The PDK used here is IHP SG13G2 with a modified .lib file: the timing, capacitance and power values were changed, while the .lef, .gds and wire RC files are unchanged. All results below are for the modified .lib, and differ from what the original PDK gives.

## config.mk

```make
export PLATFORM = ihp-sg13g2
export DESIGN_NAME = sram_bus_bridge
export DESIGN_NICKNAME = d
export VERILOG_FILES = /design/src/rtl/sram_bus_bridge_pkg.sv /design/src/rtl/sram_bus_bridge.sv
export SDC_FILE = /design/constraint.sdc
export NUM_CORES = 1
export LEC_CHECK = 0
export BUFFER_PORTS_ARGS = -buffer_cell sg13g2_buf_4
export CORE_MARGIN = 20
export CORE_UTILIZATION = 35
export CTS_BUF_LIST = sg13g2_buf_16
export DETAILED_ROUTE_END_ITERATION = 8
export GPL_TIMING_DRIVEN = 1
export LIB_FILES = /design/modified/sg13g2_stdcell_typ_1p20V_25C.lib
export PLACE_DENSITY = 0.61
export SLEW_MARGIN = 20
export SYNTH_ARGS = -nofsm -noshare
export SYNTH_HDL_FRONTEND = slang
export SYNTH_SLANG_ARGS = --single-unit
```

## constraint.sdc

```tcl
create_clock -name clk -period 2.8 [get_ports clk]
set_input_delay 0.56 -clock clk [delete_from_list [all_inputs] [get_ports clk]]
set_output_delay 0.56 -clock clk [all_outputs]
set_load 0.1 [all_outputs]
```

## src/rtl/sram_bus_bridge_pkg.sv

```systemverilog
// Shared types and constants for the instruction/data SRAM to single-bus bridge.
// Holds the FSM state encoding, the bus widths and the default physical address mask.
package sram_bus_bridge_pkg;

    localparam int ADDR_W = 32;
    localparam int DATA_W = 32;
    localparam int STRB_W = 4;

    // Folds kseg0/kseg1 virtual addresses onto the physical map.
    localparam logic [ADDR_W-1:0] DEFAULT_ADDR_MASK = 32'h1FFF_FFFF;

    typedef enum logic [2:0] {
        ST_IDLE   = 3'd0,
        ST_D_ADDR = 3'd1,
        ST_D_DATA = 3'd2,
        ST_I_ADDR = 3'd3,
        ST_I_DATA = 3'd4,
        ST_RESP   = 3'd5
    } state_t;

endpackage

```

## src/rtl/sram_bus_bridge.sv

```systemverilog
// Serialises the pipeline's data and instruction SRAM requests onto one shared bus.
// The data access always goes first, and the pipeline is stalled until every captured access has finished.
module sram_bus_bridge
    import sram_bus_bridge_pkg::*;
#(
    parameter logic [ADDR_W-1:0] ADDR_MASK = DEFAULT_ADDR_MASK
) (
    input  logic              clk,
    input  logic              reset,
    input  logic              inst_en,
    input  logic [ADDR_W-1:0] inst_addr,
    output logic [DATA_W-1:0] inst_rdata,
    input  logic              data_en,
    input  logic [STRB_W-1:0] data_wen,
    input  logic [ADDR_W-1:0] data_addr,
    input  logic [DATA_W-1:0] data_wdata,
    output logic [DATA_W-1:0] data_rdata,
    output logic              cpu_stall,
    output logic              bus_req,
    output logic              bus_wr,
    output logic [STRB_W-1:0] bus_wstrb,
    output logic [ADDR_W-1:0] bus_addr,
    output logic [DATA_W-1:0] bus_wdata,
    input  logic              bus_addr_ok,
    input  logic              bus_data_ok,
    input  logic [DATA_W-1:0] bus_rdata,
    output state_t            dbg_state
);

    // Bus handshake: bus_req is the request valid and bus_addr_ok is its ready.
    // The request fields hold steady from the first bus_req cycle up to and
    // including the bus_addr_ok cycle. bus_data_ok is a one-cycle completion
    // strobe that counts only after (or together with) bus_addr_ok. Only one
    // transaction is outstanding at any time.

    state_t state, state_nxt;

    logic              i_flag_q;
    logic [ADDR_W-1:0] i_addr_q;
    logic [ADDR_W-1:0] d_addr_q;
    logic [STRB_W-1:0] d_wen_q;
    logic [DATA_W-1:0] d_wdata_q;

    logic capture;
    logic d_done;
    logic i_done;

    assign capture   = (state == ST_IDLE) && (inst_en || data_en);
    assign dbg_state = state;

    always_ff @(posedge clk or posedge reset) begin
        if (reset) begin
            state <= ST_IDLE;
        end else begin
            state <= state_nxt;
        end
    end

    always_comb begin
        state_nxt = state;
        cpu_stall = 1'b1;
        bus_req   = 1'b0;
        bus_wr    = 1'b0;
        bus_wstrb = '0;
        bus_addr  = '0;
        bus_wdata = '0;
        d_done    = 1'b0;
        i_done    = 1'b0;
        case (state)
            ST_IDLE: begin
                cpu_stall = inst_en || data_en;
                if (data_en) begin
                    state_nxt = ST_D_ADDR;
                end else if (inst_en) begin
                    state_nxt = ST_I_ADDR;
                end
            end
            ST_D_ADDR: begin
                bus_req   = 1'b1;
                bus_wr    = (d_wen_q != '0);
                bus_wstrb = d_wen_q;
                bus_addr  = d_addr_q & ADDR_MASK;
                bus_wdata = d_wdata_q;
                if (bus_addr_ok) begin
                    if (bus_data_ok) begin
                        d_done    = 1'b1;
                        state_nxt = i_flag_q ? ST_I_ADDR : ST_RESP;
                    end else begin
                        state_nxt = ST_D_DATA;
                    end
                end
            end
            ST_D_DATA: begin
                if (bus_data_ok) begin
                    d_done    = 1'b1;
                    state_nxt = i_flag_q ? ST_I_ADDR : ST_RESP;
                end
            end
            ST_I_ADDR: begin
                bus_req  = 1'b1;
                bus_addr = i_addr_q & ADDR_MASK;
                if (bus_addr_ok) begin
                    if (bus_data_ok) begin
                        i_done    = 1'b1;
                        state_nxt = ST_RESP;
                    end else begin
                        state_nxt = ST_I_DATA;
                    end
                end
            end
            ST_I_DATA: begin
                if (bus_data_ok) begin
                    i_done    = 1'b1;
                    state_nxt = ST_RESP;
                end
            end
            ST_RESP: begin
                cpu_stall = 1'b0;
                state_nxt = ST_IDLE;
            end
            default: begin
                state_nxt = ST_IDLE;
            end
        endcase
    end

    // Request bank: snapshot of the pipeline's ports taken when leaving IDLE.
    always_ff @(posedge clk or posedge reset) begin
        if (reset) begin
            i_flag_q  <= 1'b0;
            i_addr_q  <= '0;
            d_addr_q  <= '0;
            d_wen_q   <= '0;
            d_wdata_q <= '0;
        end else if (capture) begin
            i_flag_q  <= inst_en;
            i_addr_q  <= inst_addr;
            d_addr_q  <= data_addr;
            d_wen_q   <= data_wen;
            d_wdata_q <= data_wdata;
        end
    end

    // Stores complete without touching data_rdata, so the last load value stays visible.
    always_ff @(posedge clk or posedge reset) begin
        if (reset) begin
            data_rdata <= '0;
            inst_rdata <= '0;
        end else begin
            if (d_done && (d_wen_q == '0)) begin
                data_rdata <= bus_rdata;
            end
            if (i_done) begin
                inst_rdata <= bus_rdata;
            end
        end
    end

endmodule

```

## ihp-sg13g2_excerpts/config.mk

```make
# From ihp-sg13g2/config.mk (excerpt)
# The design's config.mk overrides what is set with ?=.
export DONT_USE_CELLS += \
sg13g2_lgcp_1 \
sg13g2_sighold \
sg13g2_slgcp_1 \
sg13g2_dfrbp_2
export CORE_MARGIN ?= 17.5
export PLACE_DENSITY ?= 0.65
export MIN_ROUTING_LAYER    ?= Metal2
export MAX_ROUTING_LAYER    ?= Metal5
```

## ihp-sg13g2_excerpts/tech.lef

```lef
# From ihp-sg13g2/lef/sg13g2_tech.lef (excerpt)
LAYER Metal2
  TYPE ROUTING ;
  DIRECTION VERTICAL ;
  PITCH 0.48 ;
  WIDTH 0.20 ;
END Metal2
LAYER Metal3
  TYPE ROUTING ;
  DIRECTION HORIZONTAL ;
  PITCH 0.42 ;
  WIDTH 0.20 ;
END Metal3
LAYER Metal4
  TYPE ROUTING ;
  DIRECTION VERTICAL ;
  PITCH 0.48 ;
  WIDTH 0.20 ;
END Metal4
LAYER Metal5
  TYPE ROUTING ;
  DIRECTION HORIZONTAL ;
  PITCH 0.42 ;
  WIDTH 0.20 ;
END Metal5
# From ihp-sg13g2/lef/sg13g2_stdcell.lef (excerpt)
SITE CoreSite
  CLASS CORE ;
  SIZE 0.48 BY 3.78 ;
END CoreSite
```

## ihp-sg13g2_excerpts/setRC.tcl

```tcl
# From ihp-sg13g2/setRC.tcl (excerpt)
# Resistance in kohm and capacitance in pF, per um of wire. Final timing uses extracted values instead.
set_layer_rc -layer Metal2 -resistance 2.53519E-03 -capacitance 1.69121E-04
set_layer_rc -layer Metal3 -resistance 1.54329E-03 -capacitance 1.82832E-04
set_layer_rc -layer Metal4 -resistance 6.31424E-04 -capacitance 1.66454E-04
set_layer_rc -layer Metal5 -resistance 6.84051E-04 -capacitance 8.57431E-05
set_wire_rc -signal -resistance 2.07259E-03 -capacitance 1.73072E-04
set_wire_rc -clock -resistance 2.48603E-03 -capacitance 1.44812E-04
```

## ihp-sg13g2_excerpts/modified/cells.lib

```liberty
/* Modified .lib (not the original IHP SG13G2 values) */
/* An excerpt, not the whole library; the values are the modified ones that the flow read. It holds,
   for a selection of cell families, the type with the most total area after synthesis of the first
   run. Some cells of the worst setup path after synthesis of the first run are included. Some of
   that path's arcs have their delay table, with only the index points near the path's slews and
   loads. Further tables are examples, with their first few index points only. Everything else is
   left out. */
/* /design/modified/sg13g2_stdcell_typ_1p20V_25C.lib (modified) */
library (sg13g2_stdcell_typ_1p20V_25C) {
  delay_model : table_lookup;
  capacitive_load_unit (1,pf);
  leakage_power_unit : "1pW";
  time_unit : "1ns";
  voltage_unit : "1V";
  nom_voltage : 1.2;
  power_lut_template (POWER_7x7ds1) {
    variable_1 : input_transition_time;
    variable_2 : total_output_net_capacitance;
  }
  lu_table_template (TIMING_DELAY_7x7ds1) {
    variable_1 : input_net_transition;
    variable_2 : total_output_net_capacitance;
  }
  power_lut_template (passive_POWER_7x1ds1) {
    variable_1 : input_transition_time;
  }
  cell (sg13g2_a21oi_1) {
    area : 9.072;
    cell_leakage_power : 84.713;
    pin (Y) {
      direction : "output";
      function : "!((A1*A2)+B1)";
      timing () {
        related_pin : "A1";
        timing_sense : negative_unate;
        timing_type : combinational;
        cell_rise (TIMING_DELAY_7x7ds1) {
          index_1 ("0.0186, 0.0966");
          index_2 ("0.001, 0.0234");
          values ( \
            "0.0295534, 0.112583", \
            "0.0457681, 0.133032" \
          );
        }
      }
    }
    pin (A1) {
      direction : "input";
      capacitance : 0.00340573;
    }
    pin (A2) {
      direction : "input";
      capacitance : 0.00344592;
    }
    pin (B1) {
      direction : "input";
      capacitance : 0.00325247;
    }
  }
  cell (sg13g2_and2_1) {
    area : 9.072;
    cell_leakage_power : 78.4377;
    pin (X) {
      direction : "output";
      function : "(A*B)";
      timing () {
        related_pin : "A";
        timing_sense : positive_unate;
        timing_type : combinational;
        cell_rise (TIMING_DELAY_7x7ds1) {
          index_1 ("0.0186, 0.0966");
          index_2 ("0.001, 0.0234");
          values ( \
            "0.0457453, 0.0932066", \
            "0.0679562, 0.116089" \
          );
        }
      }
    }
    pin (A) {
      direction : "input";
      capacitance : 0.00294937;
    }
    pin (B) {
      direction : "input";
      capacitance : 0.0029419;
    }
  }
  cell (sg13g2_buf_1) {
    area : 7.2576;
    pin (X) {
      direction : "output";
      function : "A";
      timing () {
        related_pin : "A";
        timing_sense : positive_unate;
        timing_type : combinational;
        cell_fall (TIMING_DELAY_7x7ds1) {
          index_1 ("0.0186, 0.0966");
          index_2 ("0.0234, 0.039, 0.0648");
          values ( \
            "0.103575, 0.137063, 0.192161", \
            "0.136451, 0.170002, 0.225144" \
          );
        }
      }
    }
    pin (A) {
      direction : "input";
      capacitance : 0.00181071;
    }
  }
  cell (sg13g2_buf_16) {
    area : 45.36;
    cell_leakage_power : 845.088;
    pin (X) {
      direction : "output";
      function : "A";
    }
    pin (A) {
      direction : "input";
      capacitance : 0.0136399;
    }
  }
  cell (sg13g2_buf_8) {
    area : 23.5872;
    pin (X) {
      direction : "output";
      function : "A";
      timing () {
        related_pin : "A";
        timing_sense : positive_unate;
        timing_type : combinational;
        cell_fall (TIMING_DELAY_7x7ds1) {
          index_1 ("0.0186, 0.0966, 0.174, 0.3294");
          index_2 ("0.001, 0.1872, 0.312");
          values ( \
            "0.0605192, 0.123441, 0.15773", \
            "0.0961901, 0.160273, 0.19462", \
            "0.11994, 0.1861, 0.220461", \
            "0.154247, 0.2251, 0.259519" \
          );
        }
      }
    }
    pin (A) {
      direction : "input";
      capacitance : 0.00685262;
    }
  }
  cell (sg13g2_dfrbpq_1) {
    area : 48.9888;
    cell_leakage_power : 474.78;
    pin (Q) {
      direction : "output";
      function : "IQ";
      timing () {
        related_pin : "CLK";
        timing_sense : non_unate;
        timing_type : rising_edge;
        cell_fall (TIMING_DELAY_7x7ds1) {
          index_1 ("0.0186, 0.0966");
          index_2 ("0.0648, 0.108, 0.18");
          values ( \
            "0.201576, 0.265624, 0.372154", \
            "0.22693, 0.290876, 0.397715" \
          );
        }
      }
    }
    pin (CLK) {
      direction : "input";
      capacitance : 0.00288047;
      internal_power () {
        rise_power (passive_POWER_7x1ds1) {
          index_1 ("0.0186, 0.0966, 0.174");
          values ( \
            "0.00751182, 0.00724914, 0.00726709" \
          );
        }
      }
    }
    pin (D) {
      direction : "input";
      capacitance : 0.0014764;
    }
    pin (RESET_B) {
      direction : "input";
      capacitance : 0.00529013;
    }
    ff (IQ,IQN) {
      clear : "RESET_B'";
      clocked_on : "CLK";
      next_state : "D";
    }
  }
  cell (sg13g2_inv_1) {
    area : 5.4432;
    cell_leakage_power : 36.5419;
    pin (Y) {
      direction : "output";
      function : "!(A)";
      timing () {
        related_pin : "A";
        timing_sense : negative_unate;
        timing_type : combinational;
        cell_rise (TIMING_DELAY_7x7ds1) {
          index_1 ("0.0186, 0.0966");
          index_2 ("0.001, 0.0234");
          values ( \
            "0.0121332, 0.0500892", \
            "0.0235017, 0.0751536" \
          );
        }
      }
    }
    pin (A) {
      direction : "input";
      capacitance : 0.00235131;
    }
  }
  cell (sg13g2_mux2_1) {
    area : 18.144;
    cell_leakage_power : 160.12;
    pin (X) {
      direction : "output";
      function : "(!S*A0)+(S*A1)";
      timing () {
        related_pin : "A0";
        timing_sense : positive_unate;
        timing_type : combinational;
        cell_rise (TIMING_DELAY_7x7ds1) {
          index_1 ("0.0186, 0.0966, 0.174");
          index_2 ("0.001, 0.0234, 0.039");
          values ( \
            "0.0645429, 0.122237, 0.158501", \
            "0.0935559, 0.151521, 0.187865", \
            "0.113299, 0.171994, 0.208454" \
          );
        }
      }
      internal_power () {
        related_pin : "S";
        rise_power (POWER_7x7ds1) {
          index_1 ("0.0186, 0.0966, 0.174");
          index_2 ("0.001, 0.0234");
          values ( \
            "0.00916754, 0.00955194", \
            "0.00907528, 0.0094402", \
            "0.00904377, 0.00933718" \
          );
        }
      }
    }
    pin (A0) {
      direction : "input";
      capacitance : 0.00294738;
    }
    pin (A1) {
      direction : "input";
      capacitance : 0.00305769;
    }
    pin (S) {
      direction : "input";
      capacitance : 0.00535333;
    }
  }
  cell (sg13g2_nand2_1) {
    area : 7.2576;
    cell_leakage_power : 56.8719;
    pin (Y) {
      direction : "output";
      function : "!(A*B)";
      timing () {
        related_pin : "A";
        timing_sense : negative_unate;
        timing_type : combinational;
        cell_rise (TIMING_DELAY_7x7ds1) {
          index_1 ("0.0186, 0.0966");
          index_2 ("0.001, 0.0234");
          values ( \
            "0.0140852, 0.0538534", \
            "0.0270975, 0.0802981" \
          );
        }
      }
      internal_power () {
        related_pin : "B";
        rise_power (POWER_7x7ds1) {
          index_1 ("0.0186, 0.0966, 0.174");
          index_2 ("0.001, 0.0234");
          values ( \
            "0.00122762, 0.00132047", \
            "0.00113161, 0.0012348", \
            "0.00120483, 0.00119599" \
          );
        }
      }
    }
    pin (A) {
      direction : "input";
      capacitance : 0.00303023;
    }
    pin (B) {
      direction : "input";
      capacitance : 0.00312703;
    }
  }
  cell (sg13g2_nor2_1) {
    area : 7.2576;
    cell_leakage_power : 46.4372;
    pin (Y) {
      direction : "output";
      function : "!(A+B)";
    }
    pin (A) {
      direction : "input";
      capacitance : 0.00231092;
    }
    pin (B) {
      direction : "input";
      capacitance : 0.00221849;
    }
  }
  cell (sg13g2_nor3_1) {
    area : 9.072;
    pin (Y) {
      direction : "output";
      function : "!(A+B+C)";
      timing () {
        related_pin : "A";
        timing_sense : negative_unate;
        timing_type : combinational;
        cell_rise (TIMING_DELAY_7x7ds1) {
          index_1 ("0.0186, 0.0966");
          index_2 ("0.0648, 0.108");
          values ( \
            "0.580151, 0.923532", \
            "0.606177, 0.950085" \
          );
        }
      }
    }
    pin (A) {
      direction : "input";
      capacitance : 0.00228834;
    }
    pin (B) {
      direction : "input";
      capacitance : 0.00229692;
    }
    pin (C) {
      direction : "input";
      capacitance : 0.00220306;
    }
  }
  cell (sg13g2_o21ai_1) {
    area : 9.072;
    cell_leakage_power : 132.972;
    pin (Y) {
      direction : "output";
      function : "!((A1+A2)*B1)";
      timing () {
        related_pin : "A1";
        timing_sense : negative_unate;
        timing_type : combinational;
        cell_rise (TIMING_DELAY_7x7ds1) {
          index_1 ("0.0186, 0.0966");
          index_2 ("0.001, 0.0234");
          values ( \
            "0.043447, 0.145358", \
            "0.0619764, 0.166421" \
          );
        }
      }
    }
    pin (A1) {
      direction : "input";
      capacitance : 0.00300068;
    }
    pin (A2) {
      direction : "input";
      capacitance : 0.00297313;
    }
    pin (B1) {
      direction : "input";
      capacitance : 0.00285657;
    }
  }
  cell (sg13g2_or2_1) {
    area : 9.072;
    cell_leakage_power : 94.2139;
    pin (X) {
      direction : "output";
      function : "(A+B)";
      timing () {
        related_pin : "A";
        timing_sense : positive_unate;
        timing_type : combinational;
        cell_rise (TIMING_DELAY_7x7ds1) {
          index_1 ("0.0186, 0.0966, 0.174");
          index_2 ("0.001, 0.0234");
          values ( \
            "0.0377657, 0.0819685", \
            "0.0626654, 0.107219", \
            "0.078723, 0.123859" \
          );
        }
      }
    }
    pin (A) {
      direction : "input";
      capacitance : 0.00187625;
    }
    pin (B) {
      direction : "input";
      capacitance : 0.00174581;
    }
  }
  cell (sg13g2_tielo) {
    area : 7.2576;
    cell_leakage_power : 63.6328;
    pin (L_LO) {
      direction : "output";
      function : "0";
    }
  }
}
```

The following results are with the modified .lib, not the original.
# Cells and area after synthesis of the first run, for the excerpt's cell types

Instances and area:

| library cell     | count | area (µm²) |
|---|---|---|
| dfrbpq_1         | 162   | 7936.2 |
| mux2_1           | 159   | 2884.9 |
| nand2_1          | 62    | 450.0 |
| buf_16           | 9     | 408.2 |
| and2_1           | 39    | 353.8 |
| a21oi_1          | 31    | 281.2 |
| buf_8            | 6     | 141.5 |
| buf_1            | 13    | 94.3 |
| o21ai_1          | 5     | 45.4 |
| nor2_1           | 4     | 29.0 |
| nor3_1           | 2     | 18.1 |
| or2_1            | 2     | 18.1 |
| inv_1            | 3     | 16.3 |
| tielo            | 1     | 7.3 |
| other types (12) | 29    | 361.0 |
| total            | 527   | 13045.4 |

# Slew, load and delay along the worst setup path after synthesis of the first run

No wires, ideal clock.

Path kind: register -> output
Clock arrival at the launching flip-flop: 0.0000 ns

Arc by arc:

| library cell | pins     | transitions  | slew at the input (ns) | fanout | load (pF) | cell delay (ns) |
|---|---|---|---|---|---|---|
| dfrbpq_1     | CLK to Q | rise to fall | 0.0000                 | 2      | 0.1067    | 0.2577 |
| buf_8        | A to X   | fall to fall | 0.2194                 | 3      | 0.0157    | 0.1353 |
| buf_8        | A to X   | fall to fall | 0.0290                 | 10     | 0.0280    | 0.0744 |
| buf_1        | A to X   | fall to fall | 0.0253                 | 10     | 0.0292    | 0.1188 |
| nor3_1       | A to Y   | fall to rise | 0.0932                 | 1      | 0.1000    | 0.8853 |

Data arrival time: 1.4715 ns
Required time: 2.2400 ns
Path slack: 0.7685 ns

The following results are with the modified .lib, not the original.
==> metrics.json, run 1 <==
{
  "fin_skew_ns": 0.008241,
  "critical-path-slowest-cell": "sg13g2_nor2_1",
  "detail_route.wl_per_cell_um": 35.49,
  "ys_seq_area_share_pct": 60.84,
  "post_synth_inst_count": 527,
  "fp-row-count": 50,
  "ioPinCount": 276,
  "failed_checks": "fanout limit",
  "finalPower_mw": 13.85,
  "gp_congestion": 0.5960,
  "fin_hold_ws_ns": 0.2061,
  "cts-root-to-sink-buffers": 3,
  "hold_buffers": 0,
  "intPower_mw": 8.288,
  "design.die.area_um2": 54320,
  "metal3RoutedLength_mm": 14.82,
  "p_sw_mw": 5.557,
  "dpl.hpwl_mm": 25.20,
  "wl_metal2_mm": 16.11,
  "synthesis.area_um2": 13050,
  "post-cts-setup-buffers": 0,
  "clkPwrFrac_pct": 26.8,
  "criticalPathCategory": "flop to output pin",
  "postSynthAreaPerCell_um2": 24.75,
  "hold_violations": 0,
  "final.fill_count": 1918,
  "cp_max_fo": 8,
  "grtUsageTotal_pct": 7.539,
  "cts_inserted_buffers": 49,
  "dieHeight_um": 233.1,
  "power.share.combinational_pct": 46.8,
  "initial_core_util_pct": 35.86,
  "crit_arrival_ns": 1.52,
  "setup_total_negative_slack_ns": 0,
  "worst_path_most_repeated_cell": "sg13g2_buf_1",
  "n_tap_cell": 0,
  "max_freq_mhz": 480.9,
  "sw_frac_of_total_pct": 40.13,
  "worstSetupEndpointType": "output pin",
  "leakage_nw": 1301,
  "crit_path_cell_trace": "nand2b_1 > nor2_1 > buf_1 > buf_1 > and2_1 > buf_4",
  "power_per_cell_area_nw_per_um2": 734.1,
  "cts_resized": 0,
  "vias_per_cell": 5.754,
  "final-setup-viol-count": 0,
  "postSynthRegisterBits": 162,
  "run_status": "finished, violations left",
  "syn2layout_area_growth_pct": 44.59,
  "core_area_um2": 36380,
  "antennaDiodeCount": 0,
  "floorplan.die.width_um": 233.1,
  "p_seq_share_pct": 26.4,
  "final_cell_mix": "266 x sg13g2_buf_4, 162 x sg13g2_dfrbpq_1, 159 x sg13g2_mux2_1",
  "largest_stage_delay_on_the_critical_path_ns": 0.32,
  "synth.distinct_cells": 26,
  "fanout_violations": 1,
  "clock_tree_from_tritoncts": "built",
  "sum_of_overflow_across_all_layers_after_global_routing": 0,
  "cp.required_ns": 2.24,
  "route.metal4.wl_um": 225,
  "drv_cap": 0,
  "grt_antenna_before_repair": 0,
  "maxSlewHeadroom_pct": 82.77,
  "hold_path.class": "flop to flop",
  "fin_crit_sh_pct": 74.26,
  "synthesis_warnings": 1,
  "routed_wl_mm": 31.16,
  "drt_drc_violations_left": 0,
  "detail_route.first_pass.iterations": 4,
  "io_buffer_count": 266,
  "drt_first_iter_violations": 175,
  "grt_first_pass_wirelength_mm": 45.73,
  "grt_pass1_vias": 5779,
  "irDropWorstVdd_v": 0.008999,
  "timing_worst_slew_pin_value_ns": 0.4321,
  "maximum_number_of_pins_on_one_net_before_global_route_repair": 17,
  "drive_above_1_share_pct": 36.67,
  "ctsHtreeMaxLevel": 5,
  "final_antenna_net_count": 0,
  "clkSlewWorstSetupHoldPaths_ns": 0.02,
  "period_needed_ns": 2.079,
  "cts.sink_count": 162,
  "insertion_delay_ns": 0.25,
  "report.final.slew_viol_count": 0,
  "synthFlopType": "sg13g2_dfrbpq_1",
  "rsz0062_at_grt": "false",
  "mostFrequentLayoutCell": "sg13g2_buf_4",
  "layout.nets": 1016,
  "ctsRootBufferMaster": "sg13g2_buf_16",
  "timing.critical_path.from_type": "flop",
  "count_of_vias_placed_by_the_detailed_router": 5052
}
## cell usage after synthesis, types with 2 or more instances
cell type        instances  area, µm²
sg13g2_o21ai_1           5      45.36
sg13g2_buf_4            12      174.2
sg13g2_inv_1             3      16.33
sg13g2_nor3_1            2      18.14
sg13g2_nand2b_1          4      36.29
sg13g2_dfrbpq_1        162       7936
sg13g2_nand2_1          62      450.0
sg13g2_buf_16            9      408.2
sg13g2_buf_8             6      141.5
sg13g2_or2_1             2      18.14
sg13g2_nand3_1           2      18.14
sg13g2_mux2_1          159       2885
sg13g2_and2_1           39      353.8
sg13g2_a22oi_1           3      32.55
sg13g2_buf_1            13      94.35
sg13g2_nor2_1            4      29.03
sg13g2_a21oi_1          31      281.2
## worst max-delay path, delay by kind of cell, from the launching register on
family	cells	cell delay [ns]
and+or+nand+nor	3	0.55
buffers and inverters	3	0.53
DFF	1	0.18
## layer usage
metal	track usage [%]	part of all wire, %
Metal5	0	0
Metal4	0	0.72
Metal3	12.89	48
Metal2	17.76	52
## layout make-up
| class | instances | area [µm²] | share of cell area, % |
|---|---|---|---|
| clock buffer | 49 | 2223 | 11.78 |
| clock inverter | 2 | 10.89 | 0.05771 |
| inverter | 4 | 23.59 | 0.1250 |
| multi-input combinational | 319 | 4251 | 22.54 |
| sequential | 162 | 7936 | 42.07 |
| tie | 3 | 21.77 | 0.1154 |
| timing repair buffer | 339 | 4396 | 23.31 |
## power by group through the flow
stage               clock network [mW]  registers [mW]  logic (mW)
floorplan                            0            5.11        3.40
global route                      3.85            3.75        6.75
CTS                               3.75            3.67        6.53
detailed placement                   0            3.67        6.51
global placement                     0            3.65        6.48
finish                            3.72            3.65        6.47
## registers in the layout (all words and copies together) (netlist names)
register    flops
data_rdata     32
i_addr_q       29
d_wen_q         4
d_wdata_q      32
i_flag_q        1
d_addr_q       29
inst_rdata     32
dbg_state       3
## logic make-up after synthesis
kind of cell	count (synthesis)	share of synthesized area (%)
simple gates	121	7.719
other cells	1	0.05563
buf+inv	45	6.523
flops	162	60.84
mux	159	22.11
compound gates	39	2.753
## per-stage QoR
stage	area, µm²	worst slack [ns]	util [%]	cells
after floorplan	13060	0.4931	-	529
after global placement	16630	0.9153	45.71	827
after detailed placement	16630	0.9036	45.71	827
after CTS	18860	0.6177	51.85	878
after global routing	18860	0.4759	51.85	878
final	18860	0.7207	51.85	878
## path summary, 6_finish.rpt
| check | start | end | slack, ns | depth (start not counted) |
|---|---|---|---|---|
| min | i_flag_q | i_flag_q | 0.21 | 2 |
| max reg2reg | dbg_state[1] | data_rdata[15] | 1.07 | 8 |
| min reg2reg | i_flag_q | i_flag_q | 0.21 | 2 |
| max | dbg_state[0] | bus_wdata[6] | 0.72 | 6 |
| min in group asynchronous | reset | i_addr_q[9] | 0.62 | 3 |
| max in group asynchronous | reset | data_rdata[17] | 1.48 | 6 |
(Power assumes the default switching activity.)
==> inputs of run 2 (changes only) <==
- ABC_AREA: unset -> 1
- PLACE_DENSITY: 0.61 -> 0.6
- clock period: 2.8 -> 2 ns (I/O delays scaled with it)
The following results are with the modified .lib, not the original.
==> run 2 against run 1 <==
- the run still ends with fanout limit unresolved
- largest power group unchanged
- combinational power up 15%
- largest cell class unchanged
- core utilization up 0.27 points
- critical endpoint is now bus_addr[17]
- worst setup slack worse by 0.39 ns
- via count up 28%
- clock skew down 0.0016 ns
- die area up 4.4%
- critical path depth unchanged
==> metrics.json, run 2 <==
{
  "insertion_delay": {"value": 0.25, "unit": "ns", "change": "about the same"},
  "detail_route.first_pass.iterations": {"value": 4, "change": "unchanged"},
  "synthFlopType": "sg13g2_dfrbpq_1",
  "clock_tree_from_tritoncts": "built",
  "run_status": "finished, violations left",
  "grt_pass1_vias": {"value": 6981, "change": "+21%"},
  "timing_worst_slew_pin_value": {"value": 0.2674, "unit": "ns", "change": "-0.1647 ns"},
  "drv_cap": {"value": 0, "change": "unchanged"},
  "antennaDiodeCount": {"value": 0, "change": "unchanged"},
  "cts.sink_count": {"value": 162, "change": "unchanged"},
  "hold_buffers": {"value": 0, "change": "unchanged"},
  "syn2layout_area_growth": {"value": 44.56, "unit": "%", "change": "about the same"},
  "ioPinCount": {"value": 276, "change": "unchanged"},
  "vias_per_cell": {"value": 5.066, "change": "-12%"},
  "maxSlewHeadroom": {"value": 89.33, "unit": "%", "change": "+6.6 points"},
  "dieHeight": {"value": 238.2, "unit": "µm", "change": "+2.2%"},
  "wl_metal2": {"value": 16.75, "unit": "mm", "change": "+4.0%"},
  "mostFrequentLayoutCell": "sg13g2_nand2_1",
  "postSynthAreaPerCell": {"value": 15.04, "unit": "µm²", "change": "-39%"},
  "routed_wl": {"value": 32.63, "unit": "mm", "change": "+4.7%"},
  "postSynthRegisterBits": {"value": 162, "change": "unchanged"},
  "report.final.slew_viol_count": {"value": 0, "change": "unchanged"},
  "core_area": {"value": 38120, "unit": "µm²", "change": "+4.8%"},
  "final_cell_mix": "277 x sg13g2_nand2_1, 266 x sg13g2_buf_4, 205 x sg13g2_inv_1",
  "synth.distinct_cells": {"value": 17, "change": "-35%"},
  "count_of_vias_placed_by_the_detailed_router": {"value": 6485, "change": "+28%"},
  "top_regs": "d_wdata_q x32, data_rdata x32, inst_rdata x32",
  "irDropWorstVdd": {"value": 0.01947, "unit": "V", "change": "+120%"},
  "clkSlewWorstSetupHoldPaths": {"value": 0.02, "unit": "ns", "change": "about the same"},
  "worstSetupEndpointType": "output pin",
  "fanout_violations": {"value": 1, "change": "unchanged"},
  "cts_inserted_buffers": {"value": 49, "change": "unchanged"},
  "post_synth_inst_count": {"value": 914, "change": "+73%"},
  "ctsRootBufferMaster": "sg13g2_buf_16",
  "cp.required": {"value": 1.60, "unit": "ns", "change": "-0.64 ns"},
  "finalPower": {"value": 17.53, "unit": "mW", "change": "+27%"},
  "yosys_top_cell_by_area": "sg13g2_dfrbpq_1",
  "cp_max_fo": {"value": 8, "change": "unchanged"},
  "n_tap_cell": {"value": 0, "change": "unchanged"},
  "rsz0062_at_grt": "false",
  "post-cts-setup-buffers": {"value": 0, "change": "unchanged"},
  "hold_path.class": "flop to flop",
  "timing.hold.worst.start": "d_addr_q[12]",
  "fp-row-count": {"value": 51, "change": "+2.0%"},
  "detail_route.wl_per_cell": {"value": 25.49, "unit": "µm", "change": "-28%"},
  "cts_resized": {"value": 0, "change": "unchanged"},
  "dpl.hpwl": {"value": 26.73, "unit": "mm", "change": "+6.1%"},
  "crit_arrival": {"value": 1.27, "unit": "ns", "change": "-0.25 ns"},
  "grt_first_pass_wirelength": {"value": 49.36, "unit": "mm", "change": "+7.9%"},
  "ys_seq_area_share": {"value": 57.74, "unit": "%", "change": "-3.1 points"},
  "setup_total_negative_slack": {"value": 0, "unit": "ns", "change": "unchanged"},
  "ctsHtreeMaxLevel": {"value": 5, "change": "unchanged"},
  "sum_of_overflow_across_all_layers_after_global_routing": {"value": 0, "change": "unchanged"},
  "drt_first_iter_violations": {"value": 228, "change": "+30%"},
  "final_antenna_net_count": {"value": 0, "change": "unchanged"},
  "synth.top_cells.by_count": "277 x sg13g2_nand2_1, 204 x sg13g2_inv_1, 162 x sg13g2_dfrbpq_1",
  "synthesis_warnings": {"value": 1, "change": "unchanged"},
  "drive_above_1_share": {"value": 25.31, "unit": "%", "change": "-11 points"},
  "rr_startpoint": "dbg_state[0]",
  "io_buffer_count": {"value": 266, "change": "unchanged"},
  "floorplan.die.width": {"value": 238.2, "unit": "µm", "change": "+2.2%"},
  "route.metal4.wl": {"value": 235, "unit": "µm", "change": "+4.4%"},
  "leakage": {"value": 1322, "unit": "nW", "change": "+1.6%"},
  "yosys.cell_count.top_type": "sg13g2_nand2_1",
  "initial_core_util": {"value": 36.06, "unit": "%", "change": "+0.20 points"},
  "postLayoutSetupSlackWorst": {"value": 0.3270, "unit": "ns", "change": "-0.3937 ns"},
  "placement.setup.worst_slack": {"value": 0.5615, "unit": "ns", "change": "-0.3421 ns"},
  "final-setup-viol-count": {"value": 0, "change": "unchanged"},
  "drt_drc_violations_left": {"value": 0, "change": "unchanged"},
  "max_freq_mhz": 597.7,
  "hold_violations": {"value": 0, "change": "unchanged"},
  "criticalPathCategory": "flop to output pin",
  "yosys.area.top_type_share": {"value": 57.74, "unit": "%", "change": "-3.1 points"},
  "worst_setup_path_startpoint": "dbg_state[0]",
  "layout.nets": {"value": 1418, "change": "+40%"},
  "fin_hold_ws": {"value": 0.1786, "unit": "ns", "change": "-0.02755 ns"},
  "failed_checks": "fanout limit",
  "metal3RoutedLength": {"value": 15.64, "unit": "mm", "change": "+5.5%"},
  "power_per_cell_area": {"value": 882.1, "unit": "nW/µm²", "change": "+20%"},
  "grt_antenna_before_repair": {"value": 0, "change": "unchanged"},
  "fin_skew": {"value": 0.006594, "unit": "ns", "change": "-0.001648 ns"},
  "timing.critical_path.from_type": "flop",
  "design.die.area": {"value": 56730, "unit": "µm²", "change": "+4.4%"},
  "fin_crit_sh_pct": 83.65,
  "grtUsageTotal": {"value": 7.649, "unit": "%", "change": "+0.11 points"},
  "synthesis.area": {"value": 13750, "unit": "µm²", "change": "+5.4%"},
  "cts-root-to-sink-buffers": {"value": 3, "change": "unchanged"},
  "period_needed_ns": 1.673,
  "gp_congestion": {"value": 0.5943, "change": "-0.29%"},
  "netlist_top_cells_area": "sg13g2_dfrbpq_1 58%, sg13g2_nand2_1 15%, sg13g2_o21ai_1 10%",
  "maximum_number_of_pins_on_one_net_before_global_route_repair": {"value": 17, "change": "unchanged"}
}
run 2: cell count changes after synthesis, sizes merged, moves of 2 or more:
cell   delta
a21oi    -29
and2     -39
buf      +14
inv     +202
mux2    -159
nand2   +216
nand3    +37
nor3      -3
nor4      -2
o21ai   +154
or2       -2
run 2: cell type report:
type,instances,area [µm²]
fillers,2192,18250
flip-flops and latches,162,7936
repair buffers,368,4610
multi-input cells,490,3939
clock buffers,49,2223
inverters,206,1130
tie cells,3,21.77
clock inverters,2,10.89
run 2: cells by family after synthesis:
kind of cell | Yosys count | synth area share [%]
simple gates | 327 | 17.87
buf+inv | 261 | 13.56
compound gates | 163 | 10.78
flops | 162 | 57.74
other cells | 1 | 0.05280
run 2: stage by stage:
| step | util [%] | cells | area [µm²] |
|---|---|---|---|
| floorplan | - | 916 | 13760 |
| global route | 52.12 | 1280 | 19870 |
| finish | 52.12 | 1280 | 19870 |
| CTS | 52.12 | 1280 | 19870 |
| global placement | 46.26 | 1229 | 17640 |
| detailed placement | 46.26 | 1229 | 17640 |
run 2: worst paths after layout:
check / slack (ns) / to / cells after the start
min: 0.18 / d_addr_q[12] / 2
max reg2reg: 0.79 / data_rdata[6] / 7
min reg2reg: 0.18 / d_addr_q[12] / 2
min in group asynchronous: 0.32 / data_rdata[9] / 2
max: 0.33 / bus_addr[17] / 6
max in group asynchronous: 1.00 / d_wdata_q[1] / 5
run 2: critical path, stage by stage (launching register included):
cell             delay (ns)
sg13g2_dfrbpq_1        0.17
sg13g2_nand3_1         0.08
sg13g2_buf_1           0.15
sg13g2_buf_1           0.18
sg13g2_buf_1           0.17
sg13g2_o21ai_1         0.09
sg13g2_buf_4           0.18
run 2: report_power, final:
group	switching [mW]	internal [mW]
Combinational	5.46	1.99
Clock	1.16	4.05
Sequential	0.488	4.39
run 2: routing by layer:
layer	vias to the layer above	global-route usage (%)	part of all wire (%)
Metal3	41	13.16	48
Metal1	3598	-	-
Metal4	0	0	0.72
Metal2	2846	17.90	51
Metal5	-	0	0
==> inputs of run 3 (changes only) <==
- ABC_AREA: 1 -> 0
- PLACE_DENSITY: 0.6 -> 0.63
- clock period: 2 -> 1.5 ns (I/O delays scaled with it)
The following results are with the modified .lib, not the original.
==> run 3 against run 2 <==
- the run still ends with fanout limit unresolved
- non-clock buffer count shrank 17
- clock power grew 33%
- design area decreased by 4.4%
- die area down 4.2%
- highest routed layer unchanged
- sequential share of layout area increased by 1.9 points
- combinational power rose by 62%
- critical path depth stayed put
- core utilization up 0.072 points
- count of clock-buffer cells in the layout unchanged
==> metrics.json, run 3 (same netlist as run 1, synthesis figures left out) <==
{
  "run_status": "finished, violations left",
  "failed_checks": "fanout limit",
  "gp_congestion": {"value": 0.5901, "change": "-0.71%"},
  "initial_core_util": {"value": 35.86, "unit": "%", "change": "-0.20 points"},
  "worstSetupEndpointType": "output pin",
  "drv_cap": {"value": 0, "change": "unchanged"},
  "drt_first_iter_violations": {"value": 153, "change": "-33%"},
  "io_buffer_count": {"value": 266, "change": "unchanged"},
  "power.share.combinational": {"value": 46.8, "unit": "%", "change": "+4.3 points"},
  "hold_violations": {"value": 0, "change": "unchanged"},
  "drive_above_1_share": {"value": 38.09, "unit": "%", "change": "+13 points"},
  "n_tap_cell": {"value": 0, "change": "unchanged"},
  "final_antenna_net_count": {"value": 0, "change": "unchanged"},
  "fin_crit_sh_pct": 90.83,
  "clkSlewWorstSetupHoldPaths": {"value": 0.02, "unit": "ns", "change": "about the same"},
  "criticalPathCategory": "flop to output pin",
  "hold_path.class": "primary input to flop",
  "maxSlewHeadroom": {"value": 85.86, "unit": "%", "change": "-3.5 points"},
  "final_cell_mix": "266 x sg13g2_buf_4, 162 x sg13g2_dfrbpq_1, 159 x sg13g2_mux2_1",
  "setup_total_negative_slack": {"value": 0, "unit": "ns", "change": "unchanged"},
  "fp-row-count": {"value": 50, "change": "-2.0%"},
  "maximum_number_of_pins_on_one_net_before_global_route_repair": {"value": 17, "change": "unchanged"},
  "fin_skew": {"value": 0.003781, "unit": "ns", "change": "-0.002813 ns"},
  "power_per_cell_area": {"value": 1364, "unit": "nW/µm²", "change": "+55%"},
  "final-setup-viol-count": {"value": 0, "change": "unchanged"},
  "irDropWorstVdd": {"value": 0.02089, "unit": "V", "change": "+7.3%"},
  "floorplan.die.width": {"value": 233.1, "unit": "µm", "change": "-2.1%"},
  "p_seq_share": {"value": 26.3, "unit": "%", "change": "-1.5 points"},
  "grt_antenna_before_repair": {"value": 0, "change": "unchanged"},
  "crit_arrival": {"value": 1.06, "unit": "ns", "change": "-0.21 ns"},
  "count_of_vias_placed_by_the_detailed_router": {"value": 5049, "change": "-22%"},
  "max_freq_mhz": 734.0,
  "p_sw": {"value": 10.35, "unit": "mW", "change": "+46%"},
  "design.die.area": {"value": 54320, "unit": "µm²", "change": "-4.2%"},
  "cts_inserted_buffers": {"value": 49, "change": "unchanged"},
  "placement.setup.worst_slack": {"value": 0.1678, "unit": "ns", "change": "-0.3937 ns"},
  "cp.required": {"value": 1.20, "unit": "ns", "change": "-0.40 ns"},
  "cts-root-to-sink-buffers": {"value": 3, "change": "unchanged"},
  "clock_tree_from_tritoncts": "built",
  "insertion_delay": {"value": 0.25, "unit": "ns", "change": "about the same"},
  "clkPwrFrac": {"value": 26.8, "unit": "%", "change": "-2.9 points"},
  "routed_wl": {"value": 31.00, "unit": "mm", "change": "-5.0%"},
  "wl_metal2": {"value": 15.61, "unit": "mm", "change": "-6.8%"},
  "grtUsageTotal": {"value": 7.627, "unit": "%", "change": "-0.022 points"},
  "detail_route.first_pass.iterations": {"value": 4, "change": "unchanged"},
  "timing.critical_path.from_type": "flop",
  "ioPinCount": {"value": 276, "change": "unchanged"},
  "rsz0062_at_grt": "false",
  "sum_of_overflow_across_all_layers_after_global_routing": {"value": 0, "change": "unchanged"},
  "register_area": {"value": 7936, "unit": "µm²", "change": "unchanged"},
  "multi_input_area": {"value": 4262, "unit": "µm²", "change": "+8.2%"},
  "cts.sink_count": {"value": 162, "change": "unchanged"},
  "sw_frac_of_total": {"value": 39.96, "unit": "%", "change": "-0.58 points"},
  "report.final.slew_viol_count": {"value": 0, "change": "unchanged"},
  "ctsHtreeMaxLevel": {"value": 5, "change": "unchanged"},
  "drt_drc_violations_left": {"value": 0, "change": "unchanged"},
  "core_area": {"value": 36380, "unit": "µm²", "change": "-4.6%"},
  "syn2layout_area_growth_pct": 45.55,
  "route.metal4.wl": {"value": 191, "unit": "µm", "change": "-19%"},
  "final.fill_count": {"value": 1872, "change": "-15%"},
  "timing_worst_slew_pin_value": {"value": 0.3544, "unit": "ns", "change": "+0.08702 ns"},
  "final_util": {"value": 52.19, "unit": "%", "change": "+0.072 points"},
  "postLayoutSetupSlackWorst": {"value": 0.1375, "unit": "ns", "change": "-0.1895 ns"},
  "leakage": {"value": 1300, "unit": "nW", "change": "-1.7%"},
  "ctsRootBufferMaster": "sg13g2_buf_16",
  "antennaDiodeCount": {"value": 0, "change": "unchanged"},
  "vias_per_cell": {"value": 5.673, "change": "+12%"},
  "grt_pass1_vias": {"value": 5870, "change": "-16%"},
  "intPower": {"value": 15.55, "unit": "mW", "change": "+49%"},
  "layout.nets": {"value": 1028, "change": "-28%"},
  "detail_route.wl_per_cell": {"value": 34.83, "unit": "µm", "change": "+37%"},
  "fanout_violations": {"value": 1, "change": "unchanged"},
  "dieHeight": {"value": 233.1, "unit": "µm", "change": "-2.1%"},
  "period_needed_ns": 1.362,
  "dpl.hpwl": {"value": 25.18, "unit": "mm", "change": "-5.8%"},
  "cp_max_fo": {"value": 8, "change": "unchanged"},
  "top_regs": "d_wdata_q x32, data_rdata x32, inst_rdata x32",
  "grt_first_pass_wirelength": {"value": 46.28, "unit": "mm", "change": "-6.2%"},
  "mostFrequentLayoutCell": "sg13g2_buf_4",
  "metal3RoutedLength": {"value": 15.19, "unit": "mm", "change": "-2.8%"},
  "finalPower": {"value": 25.90, "unit": "mW", "change": "+48%"},
  "routed.top_layer": "Metal4"
}
[run 3: cell types whose count changed in the layout (fill, tap and decap cells not counted), moves of 12 or more]
cell and delta:
sg13g2_a21oi_1 +29, sg13g2_and2_1 +39, sg13g2_buf_1 -29, sg13g2_buf_2 +12, sg13g2_inv_1 -201, sg13g2_mux2_1 +159
sg13g2_nand2_1 -215, sg13g2_nand3_1 -37, sg13g2_o21ai_1 -154
[run 3: worst max-delay path, cell delays in order (launching register included)]
cell and delay, ns:
sg13g2_dfrbpq_1 0.16, sg13g2_inv_2 0.03, sg13g2_buf_1 0.16, sg13g2_buf_2 0.16, sg13g2_nand2_1 0.04, sg13g2_a21oi_1 0.07
sg13g2_buf_4 0.18
[run 3: layout make-up]
class | instances | share of cell area [%]
multi-input cells | 319 | 22.45
clock inverters | 2 | 0.05733
flip-flops and latches | 162 | 41.80
inverters | 4 | 0.1338
repair buffers | 351 | 23.75
clock buffers | 49 | 11.71
tie cells | 3 | 0.1147
[run 3: per-layer routing]
layer | track usage (%) | vias up
Metal2 | 17.38 | 2354
Metal4 | 0.08030 | 0
Metal5 | 0 | -
Metal1 | - | 2659
Metal3 | 13.43 | 36
[run 3: what timing repair did]
action | CTS | global route
setup endpoints to repair | 28 | 4
gates cloned | 0 | 0
hold buffers | 0 | 0
resized for setup | 3 | 4
setup buffers | 1 | 0
[run 3: path summary, 6_finish.rpt]
| kind | cells after the start | endpoint | from | slack [ns] |
|---|---|---|---|---|
| setup / recovery | 6 | bus_addr[27] | dbg_state[1] | 0.14 |
| hold / removal | 3 | i_flag_q | inst_en | 0.20 |
| setup reg to reg | 6 | inst_rdata[6] | dbg_state[0] | 0.26 |
| hold reg to reg | 2 | i_flag_q | i_flag_q | 0.20 |
| max in group asynchronous | 4 | i_addr_q[22] | reset | 0.75 |
| min in group asynchronous | 3 | inst_rdata[1] | reset | 0.37 |
[run 3: metrics by stage]
stage | cell area (µm²) | hold slack [ns] | instances
2_1_floorplan | 13070 | 0.1794 | 529
3_3_place_gp | 16730 | 0.2004 | 838
3_5_place_dp | 16730 | 0.1980 | 838
4_1_cts | 18980 | 0.1765 | 890
5_1_grt | 18990 | 0.1728 | 890
6_report | 18990 | 0.2023 | 890
[run 3: power by group through the flow]
stage	clock network [mW]	logic, mW	registers (mW)
2_1_floorplan	0	6.36	9.53
6_report	6.94	12.1	6.82
3_5_place_dp	0	12.2	6.86
3_3_place_gp	0	12.1	6.82
4_1_cts	7.01	12.2	6.86
5_1_grt	7.20	12.6	7.04
